File: config.mk
export PLATFORM = asap7
export DESIGN_NAME = mem_bus_target
export DESIGN_NICKNAME = d
export VERILOG_FILES = /design/src/rtl/mem_bus_target.sv
export SDC_FILE = /design/constraint.sdc
export NUM_CORES = 1
export LEC_CHECK = 0
export BUFFER_PORTS_ARGS = -buffer_cell BUFx4_ASAP7_75t_R
export CORE_ASPECT_RATIO = 0.5
export CORE_MARGIN = 1
export CORE_UTILIZATION = 40
export CORNER = TC
export CTS_BUF_LIST = BUFx8_ASAP7_75t_R
export DETAILED_ROUTE_END_ITERATION = 8
export GPL_TIMING_DRIVEN = 0
export PLACE_DENSITY = 0.6
export SKIP_LAST_GASP = 1
export SYNTH_ARGS = -nofsm -noshare
export SYNTH_HDL_FRONTEND = slang
export SYNTH_SLANG_ARGS = --single-unit
File: constraint.sdc
# times in ps, capacitances in fF
create_clock -name clk -period 420 [get_ports clk]
set_clock_uncertainty 10 [all_clocks]
set_input_delay 42 -clock clk [delete_from_list [all_inputs] [get_ports clk]]
set_output_delay 42 -clock clk [all_outputs]
set_load 2 [all_outputs]
File: src/rtl/mem_bus_target.sv
// Single-port 2**ADDR_W x DATA_W bus target with programmable wait states, ready handshake and side preload port.
// Optional even-parity protection per word is enabled by defining PARITY_CHECK_EN.
module mem_bus_target #(
    parameter int ADDR_W      = 5,
    parameter int DATA_W      = 8,
    parameter int WAIT_CYCLES = 2
) (
    input  logic              clk,
    input  logic              rst,
    input  logic [ADDR_W-1:0] addr,
    input  logic              rd,
    input  logic              wr,
    input  logic [DATA_W-1:0] data_in,
    output logic [DATA_W-1:0] data_out,
    output logic              ready,
    output logic              busy,
    output logic              req_err,
    input  logic              load_en,
    input  logic [ADDR_W-1:0] load_addr,
    input  logic [DATA_W-1:0] load_data,
    output logic              load_drop,
    output logic              par_err
`ifdef PARITY_CHECK_EN
    ,
    input  logic              parity_inject
`endif
);

    localparam int         DEPTH     = 2 ** ADDR_W;
    localparam logic [3:0] WAIT_INIT = (WAIT_CYCLES == 0) ? 4'd0 : 4'(WAIT_CYCLES - 1);

    typedef enum logic [1:0] {S_IDLE, S_WAIT, S_RESP} state_t;

    state_t            state;
    logic [3:0]        cnt;
    logic [ADDR_W-1:0] lat_addr;
    logic [DATA_W-1:0] lat_data;
    logic              lat_write;
    logic [DATA_W-1:0] mem [DEPTH];

    logic              in_idle;
    logic              accept;
    logic              complete;
    logic              preload;
    logic              acc_write;
    logic [ADDR_W-1:0] acc_addr;
    logic [DATA_W-1:0] acc_data;

    // With zero wait states the access completes on the accepting edge, so it uses the live bus inputs.
    always_comb begin
        in_idle   = (state == S_IDLE);
        accept    = in_idle && (rd ^ wr);
        complete  = (accept && (WAIT_CYCLES == 0)) || ((state == S_WAIT) && (cnt == 4'd0));
        preload   = in_idle && load_en && !rd && !wr;
        acc_write = in_idle ? wr      : lat_write;
        acc_addr  = in_idle ? addr    : lat_addr;
        acc_data  = in_idle ? data_in : lat_data;
    end

    always_ff @(posedge clk) begin
        if (rst) begin
            state     <= S_IDLE;
            cnt       <= '0;
            lat_addr  <= '0;
            lat_data  <= '0;
            lat_write <= 1'b0;
            data_out  <= '0;
            ready     <= 1'b0;
            busy      <= 1'b0;
            req_err   <= 1'b0;
            load_drop <= 1'b0;
            // NOTE: the storage array must read back as zero after reset, so it is reset word by word
            // like ordinary flops; this rules out mapping it onto a RAM macro.
            for (int i = 0; i < DEPTH; i++) mem[i] <= '0;
        end else begin
            ready     <= complete;
            req_err   <= in_idle && rd && wr;
            load_drop <= load_en && !preload;

            if (preload) mem[load_addr] <= load_data;
            if (complete) begin
                if (acc_write) mem[acc_addr] <= acc_data;
                else           data_out      <= mem[acc_addr];
            end

            case (state)
                S_IDLE: begin
                    if (accept) begin
                        lat_addr  <= addr;
                        lat_data  <= data_in;
                        lat_write <= wr;
                        busy      <= 1'b1;
                        if (WAIT_CYCLES == 0) begin
                            state <= S_RESP;
                        end else begin
                            state <= S_WAIT;
                            cnt   <= WAIT_INIT;
                        end
                    end
                end
                S_WAIT: begin
                    if (cnt == 4'd0) state <= S_RESP;
                    else             cnt   <= cnt - 4'd1;
                end
                S_RESP: begin
                    state <= S_IDLE;
                    busy  <= 1'b0;
                end
                default: begin
                    state <= S_IDLE;
                    busy  <= 1'b0;
                end
            endcase
        end
    end

`ifdef PARITY_CHECK_EN
    logic par_mem [DEPTH];
    logic lat_inject;
    logic acc_inject;

    assign acc_inject = in_idle ? parity_inject : lat_inject;

    // Parity of an all-zero word is 0, so clearing the parity bits keeps reset state consistent.
    always_ff @(posedge clk) begin
        if (rst) begin
            lat_inject <= 1'b0;
            par_err    <= 1'b0;
            for (int i = 0; i < DEPTH; i++) par_mem[i] <= 1'b0;
        end else begin
            par_err <= 1'b0;
            if (accept)  lat_inject         <= parity_inject;
            if (preload) par_mem[load_addr] <= ^load_data;
            if (complete) begin
                if (acc_write) par_mem[acc_addr] <= (^acc_data) ^ acc_inject;
                else           par_err           <= (^mem[acc_addr]) != par_mem[acc_addr];
            end
        end
    end
`else
    assign par_err = 1'b0;
`endif

endmodule

==> Word level (Yosys, flattened, before mapping) <==
Memories as Yosys holds them, arrays and structs flattened. A register that Yosys moved wholly into a read port is not among the register bits.
Cells that the tools add are included.
{ "totals": {"wordCells": 65, "inputBits": 31, "ff_bits": 24, "n_memories": 1, "ram_bits": 256, "out_inout_bits": 13} }
{ "mem_list": {"columns": ["memory", "words", "width", "read_ports", "rd_clocked_by_memory_dff", "write_ports", "line_no", "rtl"], "rows": [
  ["mem", 32, 8, 1, 1, 32, "39", "logic [DATA_W-1:0] mem [DEPTH];"]
]} }
{ "classes": {"n_bitwise": 3, "muxes": 26, "n_addsub": 1, "reduce_logical": 21, "eq_ne": 4} }
{ "op_table": {"columns": ["cell", "count"], "rows": [
  ["$mux W8", 3],
  ["$reduce_or A8 Y1", 2],
  ["$mux W5", 3],
  ["$mux W1", 13],
  ["$logic_and A1 B1 Y1", 8],
  ["$mux W4", 2],
  ["$pmux W4 S2", 1],
  ["$reduce_and A2 Y1", 4],
  ["$logic_not A4 Y1", 1],
  ["$mux W2", 2],
  ["$ne A2 B1 Y1 const B", 2],
  ["$pmux W2 S2", 1],
  ["$sub A4 B1 Y4 const B", 1],
  ["$logic_not A1 Y1", 3],
  ["$reduce_and A3 Y1", 1],
  ["$eq A2 B1 Y1 const B", 1],
  ["$logic_not A2 Y1", 1],
  ["$ne A2 B2 Y1 const B", 1],
  ["$not A1 Y1", 2],
  ["$pmux W1 S2", 1],
  ["$reduce_bool A2 Y1", 1],
  ["$xor A1 B1 Y1", 1]
]} }

==> Logic depth before layout (Yosys ltp) <==
Gate-level depths: netlist of run 1.
{ "depth": {"ltp_word": 10, "depth_mapped": 12} }

==> Worst setup path after synthesis of run 1 <==
No wires, ideal clock.
{ "synth_timing": {"path_kind": "reg-to-reg", "from": "reg cnt[0]", "to": "mem mem[6][5]", "path_buffers": 4, "arrival_time_ps": 380.4, "stages_incl_launch_ff": 12, "setup_slack_ps": 11.7, "path_cell_list": "DFFHQNx1 > AND4x2 > AND5x2 > BUFx12f > NOR2x2 > AO21x2 > BUFx6f > OR4x1 > BUFx3 > BUFx6f > OAI21x1 > OA21x2"} }
{ "synth_lines": {"columns": ["item", "line_no", "rtl"], "rows": [
  ["from (decl)", "35", "logic [3:0] cnt;"],
  ["from (signal assigned)", "103", "else cnt <= cnt - 4'd1;"],
  ["to (decl)", "39", null]
]} }

==> Final worst setup path of run 1 <==
{ "layout_timing": {"from": "reg state[0]", "to": "reg data_out[3], read port of mem"} }
{ "layout_via": {"elab_chain_len": 4, "word_cells_on_any_way": 7, "cone_classes": "eq/ne (1); mux (2); bitwise (1); reduce/logical (3)"} }
{ "layout_rtl": {"columns": ["item", "line_no", "rtl"], "rows": [
  ["from (decl)", "34", "state_t state;"],
  ["from (signal assigned)", "62", "state <= S_IDLE;"],
  ["from (signal assigned)", "94", "state <= S_RESP;"],
  ["from (signal assigned)", "96", "state <= S_WAIT;"],
  ["$logic_not A2 Y1", "51", "in_idle = (state == S_IDLE);"],
  ["$mux W1", "55", "acc_write = in_idle ? wr : lat_write;"],
  ["$not A1 Y1 (no source line)", null, null],
  ["$reduce_and A2 Y1 (no source line)", null, null],
  ["to (decl)", "14", "output logic [DATA_W-1:0] data_out,"]
]} }
Several ways; a longest one is shown, not always the timed one.
A chain may end at the register's enable or synchronous reset.

==> impl_metrics.prom, run 1 <==
# TYPE chip_impl_metric gauge
chip_impl_metric{name="cts_inserted_buffers",unit=""} 34
chip_impl_metric{name="synth.cell_area",unit="um^2"} 225
chip_impl_metric{name="maxCapViolCount",unit=""} 0
chip_impl_metric{name="initial_utilization",unit="%"} 40.8
chip_impl_metric{name="cts_buffer_depth",unit=""} 3
chip_impl_metric{name="placed_cells",unit=""} 1775
chip_impl_metric{name="htree_num_levels",unit=""} 2
chip_impl_metric{name="remaining_drc_errors",unit=""} 0
chip_impl_metric{name="postRouteWirelength",unit="mm"} 6.83
chip_impl_metric{name="post-route-min-period",unit="ps"} 420
chip_impl_info{name="timing.critical_path.slowest_stage_cell",value="DFFHQNx1_ASAP7_75t_R"} 1
chip_impl_metric{name="ios",unit=""} 44
chip_impl_metric{name="global_route_usage_over_all_layers",unit="%"} 12.0
chip_impl_info{name="timing.critical_path.from_type",value="flip-flop"} 1
chip_impl_metric{name="placer_congestion_estimate",unit=""} 0.639
chip_impl_metric{name="powerDensity",unit="nW/um^2"} 7910
chip_impl_info{name="cts-root-buf",value="BUFx8_ASAP7_75t_R"} 1
chip_impl_metric{name="global_route.usage.m4",unit="%"} 3.75
chip_impl_metric{name="detailedPlacementHpwl",unit="mm"} 5.09
chip_impl_info{name="hold_path_startpoint",value="data_in[7]"} 1
chip_impl_metric{name="global_route_total_overflow",unit=""} 0
chip_impl_metric{name="syn_inst",unit=""} 1582
chip_impl_info{name="grt_most_used_layer",value="M2"} 1
chip_impl_metric{name="design.die.area",unit="um^2"} 667
chip_impl_metric{name="drt-vias-per-instance",unit=""} 9.22
chip_impl_metric{name="global_routing_usage_on_m3",unit="%"} 23.2
chip_impl_metric{name="clk_pin_slew_worst_paths",unit="ps"} 17
chip_impl_metric{name="total_routed_wire_length_on_the_m2_layer",unit="mm"} 2.73
chip_impl_metric{name="routed-via-count",unit=""} 17300
chip_impl_info{name="crit_start",value="state[0]"} 1
chip_impl_metric{name="synth_seq_cells",unit=""} 288
chip_impl_info{name="synthDominantAreaCellType",value="DFFHQNx1_ASAP7_75t_R"} 1
chip_impl_metric{name="timing_worst_slew_pin_value",unit="ps"} 111
chip_impl_info{name="run_status",value="finished clean"} 1
chip_impl_metric{name="ir_drop",unit="V"} 0.00247
chip_impl_metric{name="final_nets",unit=""} 1738
chip_impl_info{name="min_path_type",value="input pin to flip-flop"} 1
chip_impl_info{name="crit_chain",value="BUFx6f > AND2x4 > NAND2x2 > NAND2x2 > BUFx6f > BUFx3 > AOI211x1 > OA33x2 > OA211x2 > OR3x1"} 1
chip_impl_metric{name="die_width",unit="um"} 35.5
chip_impl_metric{name="numPortBuffers",unit=""} 40
chip_impl_metric{name="critical_path_arrival",unit="ps"} 487
chip_impl_metric{name="power",unit="mW"} 1.96
chip_impl_metric{name="slowest_cell_delay_on_critical_path",unit="ps"} 68
chip_impl_metric{name="max_freq",unit="MHz"} 2380
chip_impl_metric{name="worst-path-max-fanout",unit=""} 10
chip_impl_info{name="primary_flip_flop_cell_chosen_by_synthesis_mapping",value="DFFHQNx1_ASAP7_75t_R"} 1
chip_impl_metric{name="async_flop_share",unit="%"} 0
chip_impl_metric{name="design_area_final",unit="um^2"} 248
chip_impl_metric{name="dr.pass1.iters",unit=""} 4
chip_impl_metric{name="yosys_warnings",unit=""} 1
chip_impl_metric{name="n_antenna_cell",unit=""} 0
chip_impl_metric{name="worstSkewPairLatency",unit="ps"} 84
chip_impl_metric{name="final_layout_size_suffix_gt1_share",unit="%"} 27.3
chip_impl_info{name="path_class",value="flip-flop to flip-flop"} 1
chip_impl_metric{name="wl_m4",unit="um"} 851
chip_impl_metric{name="routed-wl-m3",unit="mm"} 3.12
chip_impl_info{name="layout_common_cells",value="DFFHQNx1_ASAP7_75t_R, AND3x1_ASAP7_75t_R, OAI21x1_ASAP7_75t_R, AO21x1_ASAP7_75t_R, OR3x1_ASAP7_75t_R"} 1
chip_impl_metric{name="pin_count_of_the_biggest_net_entering_global_routing",unit=""} 12
chip_impl_metric{name="route.antenna.remaining_nets",unit=""} 0
chip_impl_metric{name="wire_per_inst",unit="um"} 3.63
chip_impl_metric{name="syn_area_per_cell",unit="um^2"} 0.142
chip_impl_metric{name="placed_cell_area",unit="um^2"} 233
chip_impl_info{name="worst_setup_path_end_kind",value="flip-flop"} 1
chip_impl_metric{name="wire_length_of_the_first_global_routing_pass",unit="mm"} 9.56
chip_impl_metric{name="synth_fp_nets",unit=""} 1613
chip_impl_metric{name="core_rows",unit=""} 61
chip_impl_metric{name="max_slew_margin",unit="%"} 65.4
chip_impl_metric{name="clock_sinks",unit=""} 288
chip_impl_info{name="synthTopCellsByArea",value="DFFHQNx1_ASAP7_75t_R, NOR3x1_ASAP7_75t_R, AOI211x1_ASAP7_75t_R"} 1
chip_impl_info{name="clock_tree_from_tritoncts",value="built"} 1
chip_impl_metric{name="die_height",unit="um"} 18.8
chip_impl_metric{name="reg2reg_slack",unit="ps"} 0.1
chip_impl_info{name="rsz0062_at_grt",value="yes"} 1
chip_impl_metric{name="post-route-period-util",unit="%"} 100
chip_impl_metric{name="synthToLayoutAreaGrowth",unit="%"} 10.1
chip_impl_metric{name="setup_viol",unit=""} 0
chip_impl_metric{name="final_instance_count_excl_fillers",unit=""} 1880
chip_impl_info{name="r2r_start",value="state[0]"} 1
chip_impl_metric{name="grt_use_m2",unit="%"} 30.0
chip_impl_metric{name="yosysTopAreaCellShare",unit="%"} 37.3
chip_impl_metric{name="grt_pass1_vias",unit=""} 14600
chip_impl_metric{name="worstPathRequired",unit="ps"} 487
chip_impl_metric{name="drc_violation_total_after_the_first_tritonroute_iteration",unit=""} 531
chip_impl_metric{name="core_area",unit="um^2"} 551
chip_impl_metric{name="synthDistinctLibCells",unit=""} 42
chip_impl_info{name="most_common_cell_after_layout_fill_and_taps_aside",value="DFFHQNx1_ASAP7_75t_R"} 1
chip_impl_metric{name="synth-seq-area-share",unit="%"} 37.3
chip_impl_metric{name="final-hold-violation-count",unit=""} 0
chip_impl_metric{name="power_leakage",unit="nW"} 229
chip_impl_metric{name="maxSlewViolCount",unit=""} 0
registers in the layout, indices dropped and copies added, names as in the netlist, 2 cells and up:
register and flops:
state 2, cnt 4, mem 256, lat_data 8, lat_addr 5, data_out 8
final cells by class:
class	instances	area (um^2)
Clock inverter	18	0.816
Multi-Input combinational cell	1081	125
Tie cell	1	0.0437
Fill cell	2785	304
Sequential cell	288	84.0
Tap cell	153	4.46
Clock buffer	38	6.65
Buffer	176	17.3
Timing Repair Buffer	91	8.28
Inverter	34	1.52
power breakdown:
part | switching (mW) | leakage, nW | internal (mW)
clock | 0.296 | 9.58 | 0.314
sequential | 0.0107 | 63.1 | 0.833
combinational | 0.301 | 156 | 0.203
worst max-delay path, delay by kind of cell, from the launching register on:
family | cells | cell delay (ps)
AO/OA/AOI/OAI | 3 | 116
buffers and inverters | 3 | 85
flip-flops | 1 | 68
AND/OR/NAND/NOR | 4 | 120
worst paths after layout:
path	to	depth (start not counted)
worst max-delay path	data_out[3]	10
worst min register to register	mem[29][4]	2
worst min-delay path	lat_data[7]	3
worst max register to register	data_out[3]	10
through the flow:
step | setup TNS (ps) | utilization [%] | hold slack (ps) | setup slack (ps)
floorplan | 0 | - | 34.1 | 11.7
global placement | -5296 | 42.3 | 51.3 | -48.6
detailed placement | -5610 | 42.3 | 51.7 | -50.5
CTS | -78.1 | 44.4 | 1.18 | -6.57
global route | -28.1 | 44.9 | 0.853 | -3.78
finish | 0 | 44.9 | 4.44 | 0.119
kinds of logic (layout without fill, tap and decap cells):
logic type	count (synthesis)	count (layout)	synth area share, %
simple gates	558	559	26.4
compound gates	521	521	28.4
flops	288	288	37.3
buf+inv	213	357	7.73
other cells	1	1	0.0194
xor+xnor	1	1	0.0713
metal layers:
| metal | vias up | part of all wire (%) |
|---|---|---|
| M2 | 9953 | 40 |
| M1 | 6075 | - |
| M5 | 6 | 1.8 |
| M7 | - | 0 |
| M6 | 0 | 0.029 |
| M4 | 123 | 12 |
| M3 | 1168 | 46 |
cells in the mapped netlist, types with 2 or more instances:
master and count:
AO21x2_ASAP7_75t_R 3, BUFx4_ASAP7_75t_R 2, OR4x1_ASAP7_75t_R 28, AND2x4_ASAP7_75t_R 2, NAND3x1_ASAP7_75t_R 4, AOI211x1_ASAP7_75t_R 104
BUFx6f_ASAP7_75t_R 23, AO221x1_ASAP7_75t_R 3, AOI21x1_ASAP7_75t_R 16, AND4x1_ASAP7_75t_R 36, AO22x1_ASAP7_75t_R 7, AND5x1_ASAP7_75t_R 2
BUFx12f_ASAP7_75t_R 3, OR3x1_ASAP7_75t_R 122, OA33x2_ASAP7_75t_R 15, NOR2x1_ASAP7_75t_R 16, BUFx2_ASAP7_75t_R 121, AND3x1_ASAP7_75t_R 149
BUFx4f_ASAP7_75t_R 3, OR2x2_ASAP7_75t_R 10, NAND2x1_ASAP7_75t_R 53, OA211x2_ASAP7_75t_R 45, AO21x1_ASAP7_75t_R 135, OA21x2_ASAP7_75t_R 45
AND2x2_ASAP7_75t_R 10, OAI21x1_ASAP7_75t_R 138, NOR3x1_ASAP7_75t_R 120, DFFHQNx1_ASAP7_75t_R 288, AO31x2_ASAP7_75t_R 8, BUFx3_ASAP7_75t_R 27
INVx1_ASAP7_75t_R 33
what timing repair did:
action	in CTS	in global routing
hold buffers	26	0
pin swaps	6	14
gates cloned	1	1
setup buffers	6	18
endpoints found under the hold margin	40	0
gates resized for setup	52	46
setup endpoints to repair	260	217
Note: power is estimated with default switching activity, not from simulation.
==> inputs of run 2 (changes only) <==
==> constraint.sdc (replaced) <==
# times in ps, capacitances in fF
create_clock -name clk -period 370 [get_ports clk]
set_clock_uncertainty 10 [all_clocks]
set_input_delay 37 -clock clk [delete_from_list [all_inputs] [get_ports clk]]
set_output_delay 37 -clock clk [all_outputs]
set_load 2 [all_outputs]
==> run 2 against run 1 <==
Power increased by 19%. Core utilization increased by 4.2 points. Largest cell class unchanged. Die area unchanged. Clock power increased by 20%. Largest power group unchanged. The flow now finishes with violations (setup timing).
==> impl_metrics.prom, run 2 (synthesis results as in run 1) <==
# TYPE chip_impl_metric gauge
chip_impl_info{name="run_status",value="finished, violations left"} 1
chip_impl_info{name="violations",value="setup timing"} 1
chip_impl_info{name="worst_setup_path_end_kind",value="flip-flop"} 1
chip_impl_metric{name="worstPathRequired",unit="ps"} 438
chip_impl_metric{name="timing_worst_slew_pin_value",unit="ps"} 103
chip_impl_metric{name="powerDensity",unit="nW/um^2"} 8580
chip_impl_metric{name="synthToLayoutAreaGrowth",unit="%"} 20.4
chip_impl_metric{name="placer_congestion_estimate",unit=""} 0.635
chip_impl_metric{name="die_height",unit="um"} 18.8
chip_impl_metric{name="worst-path-max-fanout",unit=""} 10
chip_impl_metric{name="global_route_usage_over_all_layers",unit="%"} 12.5
chip_impl_metric{name="cts_buffer_depth",unit=""} 3
chip_impl_metric{name="max_slew_margin",unit="%"} 68.0
chip_impl_metric{name="worstSkewPairLatency",unit="ps"} 84
chip_impl_metric{name="p_sw",unit="uW"} 719
chip_impl_metric{name="ir_drop",unit="V"} 0.00280
chip_impl_metric{name="clock_sinks",unit=""} 288
chip_impl_metric{name="clock_power_share",unit="%"} 31.5
chip_impl_metric{name="setup_viol",unit=""} 264
chip_impl_metric{name="power",unit="mW"} 2.33
chip_impl_metric{name="remaining_drc_errors",unit=""} 0
chip_impl_info{name="clock_tree_from_tritoncts",value="built"} 1
chip_impl_metric{name="die_width",unit="um"} 35.5
chip_impl_metric{name="combinationalPowerShare",unit="%"} 27.3
chip_impl_info{name="layout_common_cells",value="DFFHQNx1_ASAP7_75t_R, AND3x1_ASAP7_75t_R, OAI21x1_ASAP7_75t_R, AO21x1_ASAP7_75t_R, OR3x1_ASAP7_75t_R"} 1
chip_impl_metric{name="seq_power_share",unit="%"} 41.2
chip_impl_metric{name="max_freq",unit="MHz"} 2440
chip_impl_metric{name="grt_pass1_vias",unit=""} 15200
chip_impl_metric{name="initial_utilization",unit="%"} 40.8
chip_impl_info{name="crit_start",value="cnt[1]"} 1
chip_impl_metric{name="ios",unit=""} 44
chip_impl_info{name="cts-root-buf",value="BUFx8_ASAP7_75t_R"} 1
chip_impl_info{name="rsz0062_at_grt",value="yes"} 1
chip_impl_metric{name="numPortBuffers",unit=""} 40
chip_impl_metric{name="netSwitchingFraction",unit="%"} 30.9
chip_impl_metric{name="design.die.area",unit="um^2"} 667
chip_impl_info{name="worst_setup_path_endpoint",value="mem[16][6]"} 1
chip_impl_info{name="most_common_cell_after_layout_fill_and_taps_aside",value="DFFHQNx1_ASAP7_75t_R"} 1
chip_impl_metric{name="maxCapViolCount",unit=""} 0
chip_impl_metric{name="clk_pin_slew_worst_paths",unit="ps"} 17
chip_impl_metric{name="p_int",unit="mW"} 1.61
chip_impl_metric{name="number_of_flip_flops_under_the_largest_register_name",unit=""} 256
chip_impl_metric{name="power_leakage",unit="nW"} 276
chip_impl_info{name="largest_registers",value="mem x256, data_out x8, lat_data x8"} 1
chip_impl_metric{name="route.antenna.remaining_nets",unit=""} 0
chip_impl_info{name="min_path_type",value="input pin to flip-flop"} 1
chip_impl_metric{name="detailedPlacementHpwl",unit="mm"} 5.12
chip_impl_metric{name="final_layout_size_suffix_gt1_share",unit="%"} 34.9
chip_impl_metric{name="drc_violation_total_after_the_first_tritonroute_iteration",unit=""} 342
chip_impl_metric{name="reg2reg_slack",unit="ps"} -40
chip_impl_metric{name="dp_worst_setup_slack",unit="ps"} -84.2
chip_impl_info{name="path_class",value="flip-flop to flip-flop"} 1
chip_impl_metric{name="dr.pass1.iters",unit=""} 6
chip_impl_metric{name="routed-via-count",unit=""} 17600
chip_impl_metric{name="fin_util",unit="%"} 49.1
chip_impl_metric{name="rr_worst_depth",unit=""} 11
chip_impl_metric{name="global_route_total_overflow",unit=""} 0
chip_impl_info{name="r2r-end",value="mem[16][6]"} 1
chip_impl_metric{name="maxSlewViolCount",unit=""} 0
chip_impl_metric{name="htree_num_levels",unit=""} 2
chip_impl_info{name="timing.critical_path.slowest_stage_cell",value="DFFHQNx1_ASAP7_75t_R"} 1
chip_impl_metric{name="cts_inserted_buffers",unit=""} 35
chip_impl_metric{name="wire_per_inst",unit="um"} 3.56
chip_impl_metric{name="drt-vias-per-instance",unit=""} 8.86
chip_impl_metric{name="post-route-period-util",unit="%"} 111
chip_impl_info{name="timing.critical_path.from_type",value="flip-flop"} 1
chip_impl_metric{name="critical_path_arrival",unit="ps"} 478
chip_impl_metric{name="slowest_cell_delay_on_critical_path",unit="ps"} 59
chip_impl_metric{name="core_area",unit="um^2"} 551
chip_impl_metric{name="pin_count_of_the_biggest_net_entering_global_routing",unit=""} 13
chip_impl_metric{name="layout_setup_ws",unit="ps"} -40.5
chip_impl_info{name="crit_chain",value="AND4x2 > AND5x2 > BUFx3 > OR2x2 > AND4x1 > BUFx6f > AND4x1 > BUFx6f > BUFx12f > NOR3x1 > AO21x1"} 1
chip_impl_metric{name="final-hold-violation-count",unit=""} 0
chip_impl_metric{name="post-route-min-period",unit="ps"} 410
chip_impl_info{name="register_bank_with_the_most_flops",value="mem"} 1
chip_impl_metric{name="n_antenna_cell",unit=""} 0
chip_impl_metric{name="core_rows",unit=""} 61
chip_impl_metric{name="postRouteWirelength",unit="mm"} 7.09
chip_impl_info{name="r2r_start",value="cnt[1]"} 1
chip_impl_metric{name="wire_length_of_the_first_global_routing_pass",unit="mm"} 9.89
chip_impl_metric{name="final_nets",unit=""} 1849
## run 2: cell types whose count changed in the layout (fill, tap and decap cells not counted), sizes merged
cell | before | now
INV | 52 | 48
CKINVDC | 0 | 1
BUF | 305 | 418
## run 2: worst min-delay path by stage
stage	depth (start not counted)	slack [ps]	endpoint	from
after floorplan	1	29	req_err	wr
after global placement	2	52	mem[31][2]	mem[31][2]
after detailed placement	2	52	mem[23][1]	mem[23][1]
after CTS	3	0.3	load_drop	load_en
after global routing	3	1	load_drop	load_en
final	3	3	load_drop	load_en
## run 2: what timing repair did
item / in CTS / in global routing
setup endpoints to repair: 264 / 264
hold endpoints to repair: 40 / 0
gates resized for setup: 175 / 73
pin swaps: 138 / 65
gates cloned: 18 / 2
hold buffers: 37 / 0
setup buffers: 86 / 25
## run 2: power by group through the flow
stage | registers (mW) | logic (mW) | clock network (mW)
after detailed placement | 0.989 | 0.533 | 0
after CTS | 0.958 | 0.600 | 0.730
after floorplan | 0.987 | 0.420 | 0
after global placement | 0.989 | 0.532 | 0
after global routing | 0.957 | 0.650 | 0.763
final | 0.957 | 0.634 | 0.733
## run 2: layout make-up
class                      instances  area (um^2)
inverter                          34         1.52
sequential                       288         84.0
tie                                1       0.0437
multi-input combinational       1081          129
timing repair buffer             206         22.5
clock inverter                    15         1.04
clock buffer                      41         7.17
tap                              153         4.46
buffer                           171         20.9
fill                            2773          281
## run 2: layer usage
metal  wire length (um)  track usage, %  up-vias
M7                    0               0        -
M3                 3340            24.8     1166
M4                  851            3.71      129
M1                    -               -     6276
M5                  105            1.45        8
M6                   16           0.599        0
M2                 2780            30.2    10100
## run 2: worst max-delay path, delay by kind of cell, from the launching register on
family,cells,cell delay (ps)
flip-flops,1,59
AND/OR/NAND/NOR,6,206
buffers and inverters,4,96
AO/OA/AOI/OAI,1,26
## run 2: metrics by stage
| step | instance area, um^2 | hold WS [ps] | TNS, ps | instances |
|---|---|---|---|---|
| after global placement | 236 | 51.5 | -14548 | 1775 |
| after CTS | 266 | 0.350 | -6815 | 1969 |
| after global routing | 271 | 1.07 | -9448 | 1990 |
| after floorplan | 228 | 29.1 | -1862 | 1582 |
| after detailed placement | 236 | 52.0 | -14528 | 1775 |
| final | 271 | 3.48 | -7081 | 1990 |
==> inputs of run 3 (changes only) <==
--- a/config.mk
+++ b/config.mk
@@ -10,7 +10,7 @@
 export CORE_MARGIN = 1
 export CORE_UTILIZATION = 40
 export CORNER = TC
-export CTS_BUF_LIST = BUFx8_ASAP7_75t_R
+export CTS_BUF_LIST = BUFx4_ASAP7_75t_R
 export DETAILED_ROUTE_END_ITERATION = 8
 export GPL_TIMING_DRIVEN = 0
 export PLACE_DENSITY = 0.6
==> run 3 against run 2 <==
The flow still finishes with violations (setup timing). Clock power is 7.1% lower. Sequential cell count stayed put. Design area up 2.2%. Routed wire length rose by 1.4%. First-iteration DRC count increased by 9.6%. Largest cell class unchanged.
==> impl_metrics.prom, run 3 (synthesis results as in run 1) <==
# TYPE chip_impl_metric gauge
chip_impl_info{name="cts-root-buf",value="BUFx4_ASAP7_75t_R"} 1
chip_impl_metric{name="final_nets",unit=""} 1913
chip_impl_metric{name="dp_worst_setup_slack",unit="ps"} -84.2
chip_impl_metric{name="maxSlewViolCount",unit=""} 0
chip_impl_metric{name="final_instance_count_excl_fillers",unit=""} 2063
chip_impl_metric{name="rr_worst_depth",unit=""} 11
chip_impl_metric{name="design.die.area",unit="um^2"} 667
chip_impl_metric{name="clock_sinks",unit=""} 288
chip_impl_info{name="hold_path_startpoint",value="load_data[2]"} 1
chip_impl_info{name="clock_tree_from_tritoncts",value="built"} 1
chip_impl_info{name="rsz0062_at_grt",value="yes"} 1
chip_impl_metric{name="critical_path_arrival",unit="ps"} 497
chip_impl_metric{name="route.antenna.remaining_nets",unit=""} 0
chip_impl_metric{name="post-route-min-period",unit="ps"} 414
chip_impl_metric{name="worstSkewPairLatency",unit="ps"} 103
chip_impl_metric{name="ir_drop",unit="V"} 0.00274
chip_impl_metric{name="routed-via-count",unit=""} 18000
chip_impl_info{name="most_common_cell_after_layout_fill_and_taps_aside",value="DFFHQNx1_ASAP7_75t_R"} 1
chip_impl_metric{name="htree_num_levels",unit=""} 2
chip_impl_metric{name="worst-path-max-fanout",unit=""} 10
chip_impl_metric{name="power",unit="mW"} 2.32
chip_impl_metric{name="wire_per_inst",unit="um"} 3.49
chip_impl_metric{name="design_area_final",unit="um^2"} 277
chip_impl_metric{name="power_leakage",unit="nW"} 283
chip_impl_info{name="hold_path_end",value="mem[21][2]"} 1
chip_impl_metric{name="ios",unit=""} 44
chip_impl_metric{name="layout_setup_ws",unit="ps"} -44.1
chip_impl_metric{name="clk_pin_slew_worst_paths",unit="ps"} 20
chip_impl_metric{name="number_of_flip_flops_under_the_largest_register_name",unit=""} 256
chip_impl_metric{name="dr.pass1.iters",unit=""} 5
chip_impl_info{name="r2r-end",value="mem[28][6]"} 1
chip_impl_metric{name="drt-vias-per-instance",unit=""} 8.75
chip_impl_metric{name="powerDensity",unit="nW/um^2"} 8390
chip_impl_metric{name="core_rows",unit=""} 61
chip_impl_metric{name="placed_cells",unit=""} 1775
chip_impl_metric{name="initial_utilization",unit="%"} 40.8
chip_impl_metric{name="cts_buffer_depth",unit=""} 3
chip_impl_metric{name="max_slew_margin",unit="%"} 64.3
chip_impl_metric{name="post-route-period-util",unit="%"} 112
chip_impl_metric{name="worstPathRequired",unit="ps"} 453
chip_impl_metric{name="global_route_usage_over_all_layers",unit="%"} 12.5
chip_impl_metric{name="min_delay_path_depth",unit=""} 5
chip_impl_metric{name="placed_cell_area",unit="um^2"} 236
chip_impl_metric{name="die_width",unit="um"} 35.5
chip_impl_metric{name="die_height",unit="um"} 18.8
chip_impl_metric{name="wire_length_of_the_first_global_routing_pass",unit="mm"} 9.93
chip_impl_metric{name="global_route_total_overflow",unit=""} 0
chip_impl_metric{name="core_area",unit="um^2"} 551
chip_impl_metric{name="setup_viol",unit=""} 264
chip_impl_metric{name="cts_inserted_buffers",unit=""} 48
chip_impl_info{name="min_path_type",value="input pin to flip-flop"} 1
chip_impl_metric{name="numPortBuffers",unit=""} 40
chip_impl_metric{name="slowest_cell_delay_on_critical_path",unit="ps"} 60
chip_impl_info{name="timing.critical_path.slowest_stage_cell",value="DFFHQNx1_ASAP7_75t_R"} 1
chip_impl_metric{name="n_antenna_cell",unit=""} 0
chip_impl_metric{name="detailedPlacementHpwl",unit="mm"} 5.12
chip_impl_metric{name="remaining_drc_errors",unit=""} 0
chip_impl_info{name="path_class",value="flip-flop to flip-flop"} 1
chip_impl_info{name="worst_setup_path_end_kind",value="flip-flop"} 1
chip_impl_info{name="run_status",value="finished, violations left"} 1
chip_impl_metric{name="final-hold-violation-count",unit=""} 0
chip_impl_metric{name="synthToLayoutAreaGrowth",unit="%"} 23.0
chip_impl_metric{name="timing_worst_slew_pin_value",unit="ps"} 114
chip_impl_metric{name="fillerInstances",unit=""} 2736
chip_impl_info{name="r2r_start",value="cnt[1]"} 1
chip_impl_metric{name="placer_congestion_estimate",unit=""} 0.635
chip_impl_metric{name="reg2reg_slack",unit="ps"} -44
chip_impl_metric{name="maxCapViolCount",unit=""} 0
chip_impl_metric{name="max_freq",unit="MHz"} 2410
chip_impl_info{name="violations",value="setup timing"} 1
chip_impl_metric{name="hold_ws",unit="ps"} 3.80
chip_impl_info{name="crit_chain",value="AND4x2 > AND5x2 > BUFx12f > OR2x2 > AND2x4 > BUFx6f > AND4x1 > BUFx6f > BUFx12f > NOR3x2 > AO21x1"} 1
chip_impl_metric{name="totalNegativeSetupSlack",unit="ps"} -7677
chip_impl_info{name="register_bank_with_the_most_flops",value="mem"} 1
chip_impl_info{name="timing.critical_path.from_type",value="flip-flop"} 1
chip_impl_info{name="layout_common_cells",value="DFFHQNx1_ASAP7_75t_R, AND3x1_ASAP7_75t_R, OAI21x1_ASAP7_75t_R, AO21x1_ASAP7_75t_R, OR3x1_ASAP7_75t_R"} 1
chip_impl_metric{name="fin_util",unit="%"} 50.2
chip_impl_metric{name="postRouteWirelength",unit="mm"} 7.19
chip_impl_metric{name="grt_pass1_vias",unit=""} 15300
chip_impl_metric{name="drc_violation_total_after_the_first_tritonroute_iteration",unit=""} 375
chip_impl_metric{name="pin_count_of_the_biggest_net_entering_global_routing",unit=""} 13
chip_impl_info{name="largest_registers",value="mem x256, data_out x8, lat_data x8"} 1
chip_impl_metric{name="final_layout_size_suffix_gt1_share",unit="%"} 38.3
## run 3: changes by cell type in the layout (fill, tap and decap cells not counted), moves of 3 or more
cell,before,now
AND2x4_ASAP7_75t_R,1,4
BUFx4_ASAP7_75t_R,48,117
NAND2x2_ASAP7_75t_R,21,24
BUFx12f_ASAP7_75t_R,23,32
INVx1_ASAP7_75t_R,41,32
BUFx2_ASAP7_75t_R,89,118
NOR3x1_ASAP7_75t_R,101,96
BUFx3_ASAP7_75t_R,91,99
NAND2x1_ASAP7_75t_R,34,31
NOR3x2_ASAP7_75t_R,19,24
BUFx8_ASAP7_75t_R,41,0
INVx2_ASAP7_75t_R,6,12
## run 3: critical path, delay by kind of cell, from the launching register on
family	cells	cell delay [ps]
simple gates	6	198
buf+inv	4	97
flops	1	60
compound gates	1	25
## run 3: worst max-delay path by stage
| stage | start | to | slack, ps | cells past startpoint |
|---|---|---|---|---|
| floorplan | cnt[0] | mem[10][5] | -23 | 11 |
| global placement | state[1] | data_out[1] | -85 | 10 |
| detailed placement | state[1] | data_out[1] | -84 | 10 |
| CTS | cnt[1] | mem[24][6] | -39 | 11 |
| global route | cnt[1] | mem[22][0] | -51 | 12 |
| finish | cnt[1] | mem[28][6] | -44 | 11 |
## run 3: layout make-up
cell class	count	area, um^2	area share (%)
inverter	34	1.52	0.548
tap	153	4.46	1.61
sequential	288	84.0	30.4
timing repair buffer	255	27.4	9.90
buffer	172	21.7	7.85
multi-input combinational	1082	130	47.0
clock buffer	68	6.94	2.51
clock inverter	10	0.583	0.211
tie	1	0.0437	0.0158
## run 3: routing by layer
metal  GRT usage (%)  part of all wire [%]  up-vias  wire length, um
M1                 -                     -     6410                -
M6                 0                 0.028        0                2
M4              3.96                    13      136              953
M2              30.5                    38    10200             2750
M7                 0                     0        -                0
M5              1.55                   1.6        2              117
M3              24.9                    47     1254             3370
## run 3: where the power goes
part           switching (mW)  internal, mW
Combinational           0.372         0.317
Sequential             0.0121         0.941
Clock                   0.349         0.331
Total                   0.733          1.59
## run 3: what timing repair did
item	4_1_cts	5_1_grt
gates resized for setup	162	121
setup buffers	82	42
endpoints found under the setup margin	264	271
cloned	18	9
endpoints found under the hold margin	41	3
pin swaps	93	101
hold buffers	63	3
